==> src/rtl/div_seq_pkg.sv <==
// Shared codes and widths for the Newton-Raphson divide sequencer.
// Optional convergence early exit is enabled by DIV_SEQ_EARLY_EXIT_EN.
package div_seq_pkg;

  localparam int W_SUM = 27;
  localparam int W_N   = 20;
  localparam int W_X   = 27;
  localparam int W_DPX = 47;
  localparam int W_Q   = 54;

  localparam logic [W_X-1:0] X_SAT = 27'h7FF_FFFF;

  localparam logic [3:0] IDLE     = 4'd0;
  localparam logic [3:0] LATCH    = 4'd1;
  localparam logic [3:0] CHECK    = 4'd2;
  localparam logic [3:0] SEED     = 4'd3;
  localparam logic [3:0] IT_FIRST = 4'd4;
  localparam logic [3:0] IT_LAST  = 4'd9;
  localparam logic [3:0] FINAL    = 4'd10;
  localparam logic [3:0] DONE     = 4'd11;

  typedef enum logic [3:0] {
    ST_IDLE  = IDLE,
    ST_LATCH = LATCH,
    ST_CHECK = CHECK,
    ST_SEED  = SEED,
    ST_IT4   = 4'd4,
    ST_IT5   = 4'd5,
    ST_IT6   = 4'd6,
    ST_IT7   = 4'd7,
    ST_IT8   = 4'd8,
    ST_IT9   = 4'd9,
    ST_FINAL = FINAL,
    ST_DONE  = DONE
  } state_t;

endpackage

==> src/rtl/div_seq_xreg.sv <==
// Iterate register: saturating load of the datapath x output.
// Convergence flag only exists with DIV_SEQ_EARLY_EXIT_EN.
module div_seq_xreg
  import div_seq_pkg::*;
(
  input  logic             clk,
  input  logic             rst,
  input  logic             load,
  input  logic [W_DPX-1:0] dp_x,
`ifdef DIV_SEQ_EARLY_EXIT_EN
  output logic             conv,
`endif
  output logic [W_X-1:0]   reg_x
);

  function automatic logic [W_X-1:0] sat(
    input logic [W_DPX-1:0] v
  );
    return (v[W_DPX-1:W_X] != '0) ? X_SAT : v[W_X-1:0];
  endfunction

  logic [W_X-1:0] x_sat;

  assign x_sat = sat(dp_x);

`ifdef DIV_SEQ_EARLY_EXIT_EN
  assign conv = (x_sat == reg_x);
`endif

  always_ff @(posedge clk) begin
    if (rst) begin
      reg_x <= '0;
    end else if (load) begin
      reg_x <= x_sat;
    end
  end

endmodule

==> src/rtl/div_ghi_seq.sv <==
// Sequencer for the sum_ghi / N Newton-Raphson divide datapath.
// Build with DIV_SEQ_EARLY_EXIT_EN to add the early_exit port.
module div_ghi_seq
  import div_seq_pkg::*;
#(
  parameter int NR_ITER = 3
) (
  input  logic             clk,
  input  logic             rst,
  input  logic             start,
  input  logic [W_SUM-1:0] sum_in,
  input  logic [W_N-1:0]   n_in,
  output logic             busy,
  output logic             done,
  output logic             div_by_zero,
  output logic [W_Q-1:0]   quotient,
`ifdef DIV_SEQ_EARLY_EXIT_EN
  output logic             early_exit,
`endif
  output logic [3:0]       sub_state,
  output logic             en,
  output logic [W_SUM-1:0] op_sum,
  output logic [W_N-1:0]   op_n,
  output logic [W_X-1:0]   reg_x,
  output logic [8:0]       reg_div,
  input  logic [W_DPX-1:0] dp_x,
  input  logic [W_Q-1:0]   dp_div
);

  localparam logic [3:0] LAST_IT = 4'(3 + 2 * NR_ITER);

  state_t     state;
  logic [3:0] code;
  logic       is_iter;
  logic       x_load;

  assign code    = state;
  assign is_iter = (code >= IT_FIRST) && (code <= IT_LAST);
  assign x_load  = (code == SEED) || (is_iter && code[0]);

`ifdef DIV_SEQ_EARLY_EXIT_EN
  logic x_conv;
  logic skip;

  assign early_exit = done & skip;
`endif

  div_seq_xreg u_xreg (
    .clk   (clk),
    .rst   (rst),
    .load  (x_load),
    .dp_x  (dp_x),
`ifdef DIV_SEQ_EARLY_EXIT_EN
    .conv  (x_conv),
`endif
    .reg_x (reg_x)
  );

  assign sub_state = code;
  assign busy      = (code != IDLE);
  assign en        = (code >= SEED) && (code <= FINAL);
  assign done      = (code == DONE);
  assign reg_div   = 9'd0;

  always_ff @(posedge clk) begin
    if (rst) begin
      state       <= ST_IDLE;
      op_sum      <= '0;
      op_n        <= '0;
      quotient    <= '0;
      div_by_zero <= 1'b0;
`ifdef DIV_SEQ_EARLY_EXIT_EN
      skip        <= 1'b0;
`endif
    end else begin
      unique case (state)
        ST_IDLE: begin
          if (start) begin
            state       <= ST_LATCH;
            op_sum      <= sum_in;
            op_n        <= n_in;
            quotient    <= '0;
            div_by_zero <= 1'b0;
`ifdef DIV_SEQ_EARLY_EXIT_EN
            skip        <= 1'b0;
`endif
          end
        end
        ST_LATCH: state <= ST_CHECK;
        ST_CHECK: begin
          if (op_n == '0) begin
            state       <= ST_DONE;
            div_by_zero <= 1'b1;
            quotient    <= '1;
          end else begin
            state <= ST_SEED;
          end
        end
        ST_SEED: state <= ST_IT4;
        ST_FINAL: begin
          quotient <= dp_div;
          state    <= ST_DONE;
        end
        ST_DONE: state <= ST_IDLE;
        default: begin
          // iteration codes; anything outside 4..9 is recovered to IDLE
          if (!is_iter) begin
            state <= ST_IDLE;
          end else if (code == LAST_IT) begin
            state <= ST_FINAL;
`ifdef DIV_SEQ_EARLY_EXIT_EN
          end else if (code[0] && x_conv) begin
            state <= ST_FINAL;
            skip  <= 1'b1;
`endif
          end else begin
            state <= state_t'(code + 4'd1);
          end
        end
      endcase
    end
  end

endmodule
==> config.mk <==
export PLATFORM = asap7
export DESIGN_NAME = div_ghi_seq
export DESIGN_NICKNAME = d
export VERILOG_FILES = /design/src/rtl/div_seq_pkg.sv /design/src/rtl/div_seq_xreg.sv /design/src/rtl/div_ghi_seq.sv
export SDC_FILE = /design/constraint.sdc
export NUM_CORES = 1
export LEC_CHECK = 0
export ABC_AREA = 1
export BUFFER_PORTS_ARGS = -buffer_cell BUFx2_ASAP7_75t_R
export CORE_MARGIN = 2
export CORE_UTILIZATION = 35
export CORNER = TC
export DETAILED_ROUTE_END_ITERATION = 8
export PLACE_DENSITY = 0.63
export SYNTH_ARGS = -nofsm -noshare
export SYNTH_HDL_FRONTEND = slang
export SYNTH_SLANG_ARGS = --single-unit
==> constraint.sdc <==
# times in ps, capacitances in fF
create_clock -name clk -period 310 [get_ports clk]
set_clock_uncertainty 10 [all_clocks]
set_input_delay 62 -clock clk [delete_from_list [all_inputs] [get_ports clk]]
set_output_delay 62 -clock clk [all_outputs]
set_load 1 [all_outputs]
; ---- Yosys cells after proc, flatten, opt, wreduce, memory -nomap -nowiden
; Index checks and enable logic that the tools add are counted.
[totals]
register_bits = 133
in_bits = 151
[classes]
addsub = 1
n_lt_le_gt_ge = 4
n_eq_ne = 8
n_mux = 12
reduce_logical = 13
[ops]
columns = op, n
row1 = $pmux W54 S3, 1
row2 = $mux W54, 2
row3 = $mux W27, 1
row4 = $pmux W4 S6, 1
row5 = $logic_not A20 Y1, 1
row6 = $reduce_bool A20 Y1, 1
row7 = $mux W4, 4
row8 = $eq A4 B4 Y1 const B, 3
row9 = $eq A4 B2 Y1 const B, 2
row10 = $le A4 B4 Y1 const B, 2
row11 = $reduce_and A3 Y1, 2
row12 = $add A4 B1 Y4 const B, 1
row13 = $eq A4 B1 Y1 const B, 1
row14 = $ge A4 B2 Y1 const B, 1
row15 = $ge A4 B3 Y1 const B, 1
row16 = $logic_not A4 Y1, 1
row17 = $ne A2 B2 Y1 const B, 2
row18 = $reduce_bool A4 Y1, 1
row19 = $logic_and A1 B1 Y1, 3
row20 = $reduce_bool A3 Y1, 1
row21 = $mux W1, 2
row22 = $pmux W1 S2, 1
row23 = $reduce_and A2 Y1, 1
row24 = $reduce_bool A2 Y1, 1
row25 = $logic_or A1 B1 Y1, 1

; ---- Longest topological paths before layout
; Gate-level depths: netlist of the first run.
[depth]
word_depth = 4
ltp_mapped = 9

; ---- Cells and area by module
; Synthesis of the first run repeated with hierarchy kept, for this count alone.
[hier_totals]
cells_unflattened = 804
area_unflattened_um2 = 97.132
[by_module_without_submodules]
columns = mod, n_inst, cells_each, area_per_inst_um2, seq_area_each_um2
row1 = div_ghi_seq, 1, 639, 77.566, 30.910
row2 = div_seq_xreg, 1, 165, 19.566, 7.873

; ---- Worst setup path after synthesis of the first run
; Ideal clock, no wire load.
[synth_timing]
path_type = register -> register
from = register state[2], in the netlist sub_state[2]
to = register quotient[0]
setup_time_ps = 21.5
arrival_time_ps = 235.6
slack_ps = 42.9
path_stages_with_launch = 8
path_buffers = 1
path_cell_list = DFFHQNx1 AND2x4 AND3x4 NAND2x2 NAND2x2 BUFx12f OAI21x1 AOI21x1
[synth_between]
elab_chain_cells = 3
[synth_lines]
columns = item, line_no
row1 = from (decl), div_ghi_seq.sv:32  ; state_t state;
row2 = from (signal assigned), div_ghi_seq.sv:117  ; state <= state_t'(code + 4'd1);
row3 = $eq A4 B2 Y1 (tied with other cells), div_ghi_seq.sv:76  ; unique case (state)
row4 = $ne A2 B2 Y1 (no source line) or $reduce_bool A3 Y1 (tied branches), --
row5 = $reduce_and A3 Y1 (no source line), --
row6 = to (signal assigned), div_ghi_seq.sv:101  ; quotient <= dp_div;
row7 = to (decl), div_ghi_seq.sv:16  ; output logic [W_Q-1:0] quotient,
; Several ways; a longest one is shown, not always the timed one.
; A chain may end at the register's enable or synchronous reset.

; ---- Worst setup path after layout of the first run
[layout_timing]
from = register state[0], in the netlist sub_state[0]
to = output en
[layout_between]
elab_chain_cells = 2
[layout_lines]
columns = item, line_no
row1 = $ge A4 B2 Y1 or $le A4 B4 Y1 (tied branches), div_ghi_seq.sv:61  ; assign en = (code >= SEED) && (code <= FINAL);
row2 = $logic_and A1 B1 Y1 *, div_ghi_seq.sv:61
row3 = to (decl), div_ghi_seq.sv:21  ; output logic en,
; Every way passes the cells marked *; elsewhere a longest branch is shown, timed or not.

==> results.py, run 1 <==
metrics = {
    "timing": {
        "fin_ws_ps": -10.18,
        "finalMaxSlewViolations": 0,
        "fmax_ghz": 3.123,
        "slew_headroom": 0.5839,
        "setup-tns-final_ps": -21.39,
        "hold_ws_ps": 5.568,
        "setup_violations": 3,
        "rsz0062_at_grt": "yes",
        "hold_viol": 0,
        "period_minus_slack_ps": 320.2,
        "post-route-period-util": 1.033,
        "worstMarginPinSlew_ps": 133.2,
    },
    "clocking": {
        "insertion_delay_ps": 86,
        "cts_buffer_depth": 2,
        "cts_tree": "done",
        "cts-buffers-inserted": 17,
        "clockRootBuffer": "BUFx4",
        "cts_htree_levels": 4,
        "cts_sinks": 133,
        "cts.clk_slew.worst_paths_ps": 16,
    },
    "worst_setup_path": {
        "cp_num_buf_inv": 3,
        "reg2regPathDepth": 8,
        "path_depth": 6,
        "required_ps": 238,
        "path_class": "reg2out",
        "worstPathArrival_ps": 248,
        "worstPathMaxFanout": 3,
        "crit_path_start": "sub_state[0]",
        "reg2reg_slack_ps": 14,
        "r2r-end": "quotient[0]",
        "cp_cell_sequence": "NOR2x2 -> INVx2 -> AND3x1 -> INVx1 -> NAND2x1 -> BUFx3",
        "critical-path-max-stage-delay_ps": 66,
        "rr_startpoint": "sub_state[1]",
        "crit_path_top_delay_cell": "DFFHQNx2",
        "end_kind": "output pin",
        "cp-endpoint": "en",
        "critPathLaunchType": "register",
        "cpLargestDelayFamily": "flip-flops",
    },
    "flow_run": {
        "maxCapViolCount": 0,
    },
    "placed_design": {
        "dp_cells": 1261,
        "io_buffers": 286,
        "place_area_um2": 130.9,
        "hpwl_mm": 2.242,
        "place_congestion": 0.5702,
    },
    "final_layout": {
        "layout-drive-gt1-share": 0.3951,
        "n_fill_cell": 1596,
        "final_cells": 1391,
        "syn_to_final_growth_pct": 32.01,
        "finish.utilization": 0.4735,
        "postLayoutCellArea_um2": 144.1,
        "fin_nets": 1401,
        "antenna_cells": 0,
    },
    "drt": {
        "m4_wirelength_um": 423,
        "route.antenna.remaining_nets": 0,
        "initialDrtViolationCount": 102,
        "drc": 0,
        "first_pass_iters": 4,
        "wirelength_mm": 2.953,
        "wl_m2_mm": 1.049,
        "wl_per_cell_um": 2.123,
        "m3_length_mm": 1.293,
        "vias": 8433,
        "via_per_inst": 6.063,
    },
    "status": {
        "status": "finished, violations left",
        "violations": "negative setup slack",
    },
    "power_and_ir_drop": {
        "powerDensity_mw_per_mm2": 11480,
        "p_leak_nw": 130.2,
        "peakVddDrop_mv": 4.409,
    },
    "global_route": {
        "track_usage": 0.07668,
        "grt_max_degree": 55,
        "grt_pass1_vias": 8124,
        "grt_pass1_wl_mm": 4.492,
        "grt_overflow": 0,
    },
    "synth": {
        "netlist_area_um2": 109.1,
        "syn_inst": 884,
        "yosysSeqAreaShare": 0.3554,
        "async_flop_share": 0,
        "synth_ff_type": "DFFHQNx1",
        "synth_area_per_cell_um2": 0.1234,
        "synthDistinctLibCells": 28,
        "ys_seq_elements": 133,
        "synth_warnings": 1,
    },
    "floorplan": {
        "die_width_um": 21.66,
        "die_area_um2": 469.0,
        "ioPinCount": 296,
        "rows": 64,
        "die_y_um": 21.66,
        "initial_core_util": 0.3587,
        "core_um2": 304.2,
    },
    "worst_hold_path": {
        "hp-class": "in2reg",
    },
}
[sequential cells by signal (all words and copies together) (netlist names)]
name,count
u_xreg.reg_x,27
sub_state,4
op_n,20
div_by_zero,1
op_sum,27
quotient,54
[synthesized netlist by cell type, types with 5 or more instances]
| library cell | count | area share |
|---|---|---|
| INVx1 | 218 | 0.087 |
| OAI21x1 | 182 | 0.19 |
| DFFHQNx1 | 133 | 0.36 |
| AOI21x1 | 132 | 0.14 |
| NAND3x1 | 55 | 0.081 |
| BUFx2 | 45 | 0.030 |
| AND2x2 | 29 | 0.023 |
| BUFx3 | 23 | 0.018 |
| NAND2x1 | 16 | 0.013 |
| NOR2x1 | 9 | 0.0072 |
| OR4x1 | 6 | 0.0056 |
| BUFx12f | 5 | 0.012 |
| INVx2 | 5 | 0.0027 |
[per-layer routing]
metal	global-route usage	up-vias	share of wire
M1	-	3485	-
M2	0.1504	4262	0.36
M3	0.1405	522	0.44
M4	0.05662	164	0.14
M5	0.03086	0	0.063
M6	0	0	0
M7	0	-	0
[power breakdown]
part | internal, W | switching [W] | leakage (nW)
Combinational | 0.000189 | 0.000281 | 92.2
Sequential | 0.000585 | 0.0000280 | 29.7
Clock | 0.000335 | 0.000237 | 8.30
Total | 0.00111 | 0.000545 | 130
[logic make-up after synthesis]
group,Yosys count,share of synthesized area
AOI/OAI and AO/OA,319,0.3410
buffers and inverters,301,0.1567
DFF,133,0.3554
and+or+nand+nor,130,0.1464
other,1,0.0004009
[through the flow]
stage	worst slack [ps]	power (W)
2_1_floorplan	42.86	0.0009705
3_3_place_gp	14.93	0.001079
3_5_place_dp	11.46	0.001081
4_1_cts	-17.24	0.001668
5_1_grt	-25.84	0.001711
6_report	-10.18	0.001654
[placed cells by master, fill, tap and decap left out, drive strengths merged]
| cell type | Yosys | final |
|---|---|---|
| OA211 | 1 | 1 |
| OR3 | 2 | 2 |
| OAI21 | 182 | 182 |
| NAND3 | 55 | 55 |
| DFFHQN | 133 | 133 |
| AND4 | 3 | 3 |
| AO21 | 1 | 1 |
| OR4 | 6 | 6 |
| BUF | 78 | 438 |
| AND3 | 5 | 5 |
| OR2 | 1 | 1 |
| AOI21 | 132 | 132 |
| AND2 | 30 | 30 |
| TIELO | 1 | 9 |
| INV | 223 | 234 |
| NAND2 | 18 | 18 |
| OA21 | 2 | 2 |
| AOI211 | 1 | 1 |
| NOR2 | 10 | 10 |
[how the worst min path moves through the flow]
stage,end,cells after the start,slack [ps],from
5_1_grt,op_n[8],4,0.05,n_in[8]
3_3_place_gp,op_sum[7],1,43,op_sum[7]
3_5_place_dp,op_sum[6],1,43,op_sum[6]
6_report,op_sum[25],4,6,sum_in[25]
4_1_cts,op_sum[17],4,0.01,sum_in[17]
2_1_floorplan,op_sum[0],1,42,op_sum[0]
[worst reg2reg max path: cells and delay by family (launching register included)]
family                 cells  stage delay [ps]
buffers and inverters      4               94
AOI/OAI and AO/OA          2               49
and+or+nand+nor            2               56
DFF                        1               68
[final cells by class]
cell class | instances | area (µm²) | share of cell area
multi-input cells | 449 | 53.25 | 0.3696
flip-flops and latches | 133 | 38.81 | 0.2694
inverters | 223 | 9.914 | 0.06883
clock buffers | 21 | 4.651 | 0.03229
well taps | 128 | 3.732 | 0.02591
clock inverters | 11 | 1.021 | 0.007085
repair buffers | 417 | 32.28 | 0.2241
tie cells | 9 | 0.3937 | 0.002733
[what timing repair did]
| action | 4_1_cts | 5_1_grt |
|---|---|---|
| hold buffers | 81 | 11 |
| cloned | 0 | 0 |
| endpoints found under the setup margin | 3 | 5 |
| setup buffers | 5 | 1 |
| pin swaps | 1 | 1 |
| gates resized for setup | 9 | 1 |
| endpoints found under the hold margin | 84 | 11 |
Note: power is estimated with default switching activity, not from simulation.
==> run 2: changes to the inputs <==
--- a/config.mk
+++ b/config.mk
@@ -10,6 +10,7 @@
 export CORE_MARGIN = 2
 export CORE_UTILIZATION = 35
 export CORNER = TC
+export CTS_BUF_LIST = BUFx8_ASAP7_75t_R
 export DETAILED_ROUTE_END_ITERATION = 8
 export PLACE_DENSITY = 0.63
 export SYNTH_ARGS = -nofsm -noshare
==> run 2 against run 1 <==
  * The flow now finishes without violations
  * Clock-buffer cell count is 4 lower
  * Register-to-register slack hardly changed
  * Sequential share of layout area grew 1.6 points
  * Worst setup slack better by 16 ps
  * Clock power fell by 24%
  * Critical endpoint unchanged
==> results.py, run 2 (synthesis gave the netlist of run 1 again) <==
metrics = {
    "drt": {
        "route.antenna.remaining_nets": 0,
        "via_per_inst": 6.191,
        "vias": 8048,
        "m3_length_mm": 1.195,
        "drc": 0,
        "m4_wirelength_um": 435,
        "initialDrtViolationCount": 110,
        "wl_m2_mm": 1.008,
        "wirelength_mm": 2.855,
        "wl_per_cell_um": 2.196,
        "first_pass_iters": 2,
    },
    "final_layout": {
        "layout_common_cells": "284 x BUFx2, 215 x INVx1, 182 x OAI21x1",
        "top_regs": "quotient x54, op_sum x27, u_xreg.reg_x x27",
        "regMostFlops": "quotient",
        "syn_to_final_growth_pct": 24.63,
        "finish.utilization": 0.4470,
        "antenna_cells": 0,
        "layout_commonest_cell": "BUFx2",
        "fin_nets": 1310,
        "layout-drive-gt1-share": 0.3481,
        "final_cells": 1300,
        "largest_reg_flops": 54,
    },
    "worst_setup_path": {
        "cp_num_buf_inv": 3,
        "crit_path_top_delay_cell": "DFFHQNx2",
        "cp_cell_sequence": "NOR2x2 -> INVx2 -> AND3x1 -> INVx1 -> NAND2x1 -> BUFx3",
        "path_class": "reg2out",
        "critPathLaunchType": "register",
        "worstPathArrival_ps": 232,
        "cpLargestDelayFamily": "flip-flops",
        "worstPathMaxFanout": 4,
        "critical-path-max-stage-delay_ps": 65,
        "end_kind": "output pin",
        "required_ps": 238,
    },
    "power_and_ir_drop": {
        "p_leak_nw": 121.2,
        "seq_power_share": 0.409,
        "p_clk_frac": 0.291,
        "switchingPower_w": 0.0005281,
        "powerDensity_mw_per_mm2": 10990,
        "peakVddDrop_mv": 3.571,
        "intPower_w": 0.0009662,
        "sw_frac_of_total": 0.3534,
        "pwr-share-comb": 0.300,
    },
    "timing": {
        "finalMaxSlewViolations": 0,
        "rsz0062_at_grt": "yes",
        "period_minus_slack_ps": 304.2,
        "worstMarginPinSlew_ps": 132.9,
        "fmax_ghz": 3.288,
        "slew_headroom": 0.5848,
        "hold_viol": 0,
        "post-route-period-util": 0.9812,
        "hold_ws_ps": 7.130,
        "setup_violations": 0,
    },
    "global_route": {
        "gr-usage-m3": 0.1310,
        "grt_pass1_vias": 7651,
        "gr-max-usage-layer": "M2",
        "grt_max_degree": 55,
        "grt_use_m2": 0.1455,
        "grt_pass1_wl_mm": 4.343,
        "track_usage": 0.07482,
        "m4_usage": 0.06030,
        "grt_overflow": 0,
    },
    "clocking": {
        "cts_tree": "done",
        "cts.clk_slew.worst_paths_ps": 19,
        "hold_buffers": 0,
        "cts-buffers-inserted": 17,
        "insertion_delay_ps": 65,
        "cts_buffer_depth": 2,
        "cts_sinks": 133,
        "cts_htree_levels": 4,
        "clockRootBuffer": "BUFx8",
    },
    "placed_design": {
        "hpwl_mm": 2.242,
        "place_congestion": 0.5702,
        "dp_cells": 1261,
        "io_buffers": 286,
    },
    "floorplan": {
        "ioPinCount": 296,
        "initial_core_util": 0.3587,
        "rows": 64,
        "die_width_um": 21.66,
        "core_um2": 304.2,
        "die_y_um": 21.66,
        "die_area_um2": 469.0,
    },
    "status": {
        "status": "completed",
    },
    "worst_hold_path": {
        "hp-class": "in2reg",
    },
    "flow_run": {
        "maxCapViolCount": 0,
    },
}
==> run 2: changes by cell type in the layout (fill, tap and decap cells not counted), sizes merged <==
cell  previous run  this run
INV            234       238
BUF            438       343
==> run 2: final timing paths <==
path | from | endpoint | slack, ps | depth (start not counted)
min reg2reg | op_sum[6] | op_sum[6] | 43 | 1
min | sum_in[5] | op_sum[5] | 7 | 3
max reg2reg | sub_state[1] | quotient[7] | 14 | 8
max | sub_state[0] | en | 6 | 6
==> run 2: cell type report <==
class | count | area (µm²)
clock buffer | 17 | 2.974
clock inverter | 15 | 1.312
fill | 1642 | 168.2
inverter | 223 | 9.914
multi-input combinational | 449 | 53.25
sequential | 133 | 38.81
tap | 128 | 3.732
tie | 9 | 0.3937
timing repair buffer | 326 | 25.60
==> run 2: power groups by stage <==
stage          logic, W  clock network (W)  registers, W
6_report       0.000448           0.000435      0.000612
5_1_grt        0.000476           0.000461      0.000614
4_1_cts        0.000455           0.000446      0.000612
3_5_place_dp   0.000450                  0      0.000631
3_3_place_gp   0.000448                  0      0.000631
2_1_floorplan  0.000344                  0      0.000627
==> run 2: what timing repair did <==
| item | 4_1_cts | 5_1_grt |
|---|---|---|
| gates resized for setup | 6 | 2 |
| pin swaps | 1 | 2 |
| setup endpoints to repair | 3 | 5 |
| setup buffers | 4 | 3 |
| endpoints found under the hold margin | 0 | 0 |
==> run 2: per-layer routing <==
metal,part of all wire,up-vias
M1,-,3303
M6,0,0
M5,0.075,2
M4,0.15,170
M7,0,-
M3,0.42,472
M2,0.35,4101
==> run 2: worst reg2reg max path, delay by kind of cell (launching register included) <==
| kind | cells | stage delay, ps |
|---|---|---|
| buffers and inverters | 4 | 97 |
| and+or+nand+nor | 2 | 55 |
| DFF | 1 | 68 |
| AOI/OAI and AO/OA | 2 | 49 |
==> run 2: stage by stage <==
step / worst slack (ps) / area, µm² / total power [W] / setup TNS, ps
floorplan: 42.86 / 109.5 / 0.0009705 / 0
global placement: 14.93 / 130.9 / 0.001079 / 0
global route: -6.740 / 136.0 / 0.001551 / -11.75
finish: 5.819 / 136.0 / 0.001494 / 0
CTS: -0.1474 / 135.7 / 0.001513 / -0.1474
detailed placement: 11.46 / 130.9 / 0.001081 / 0
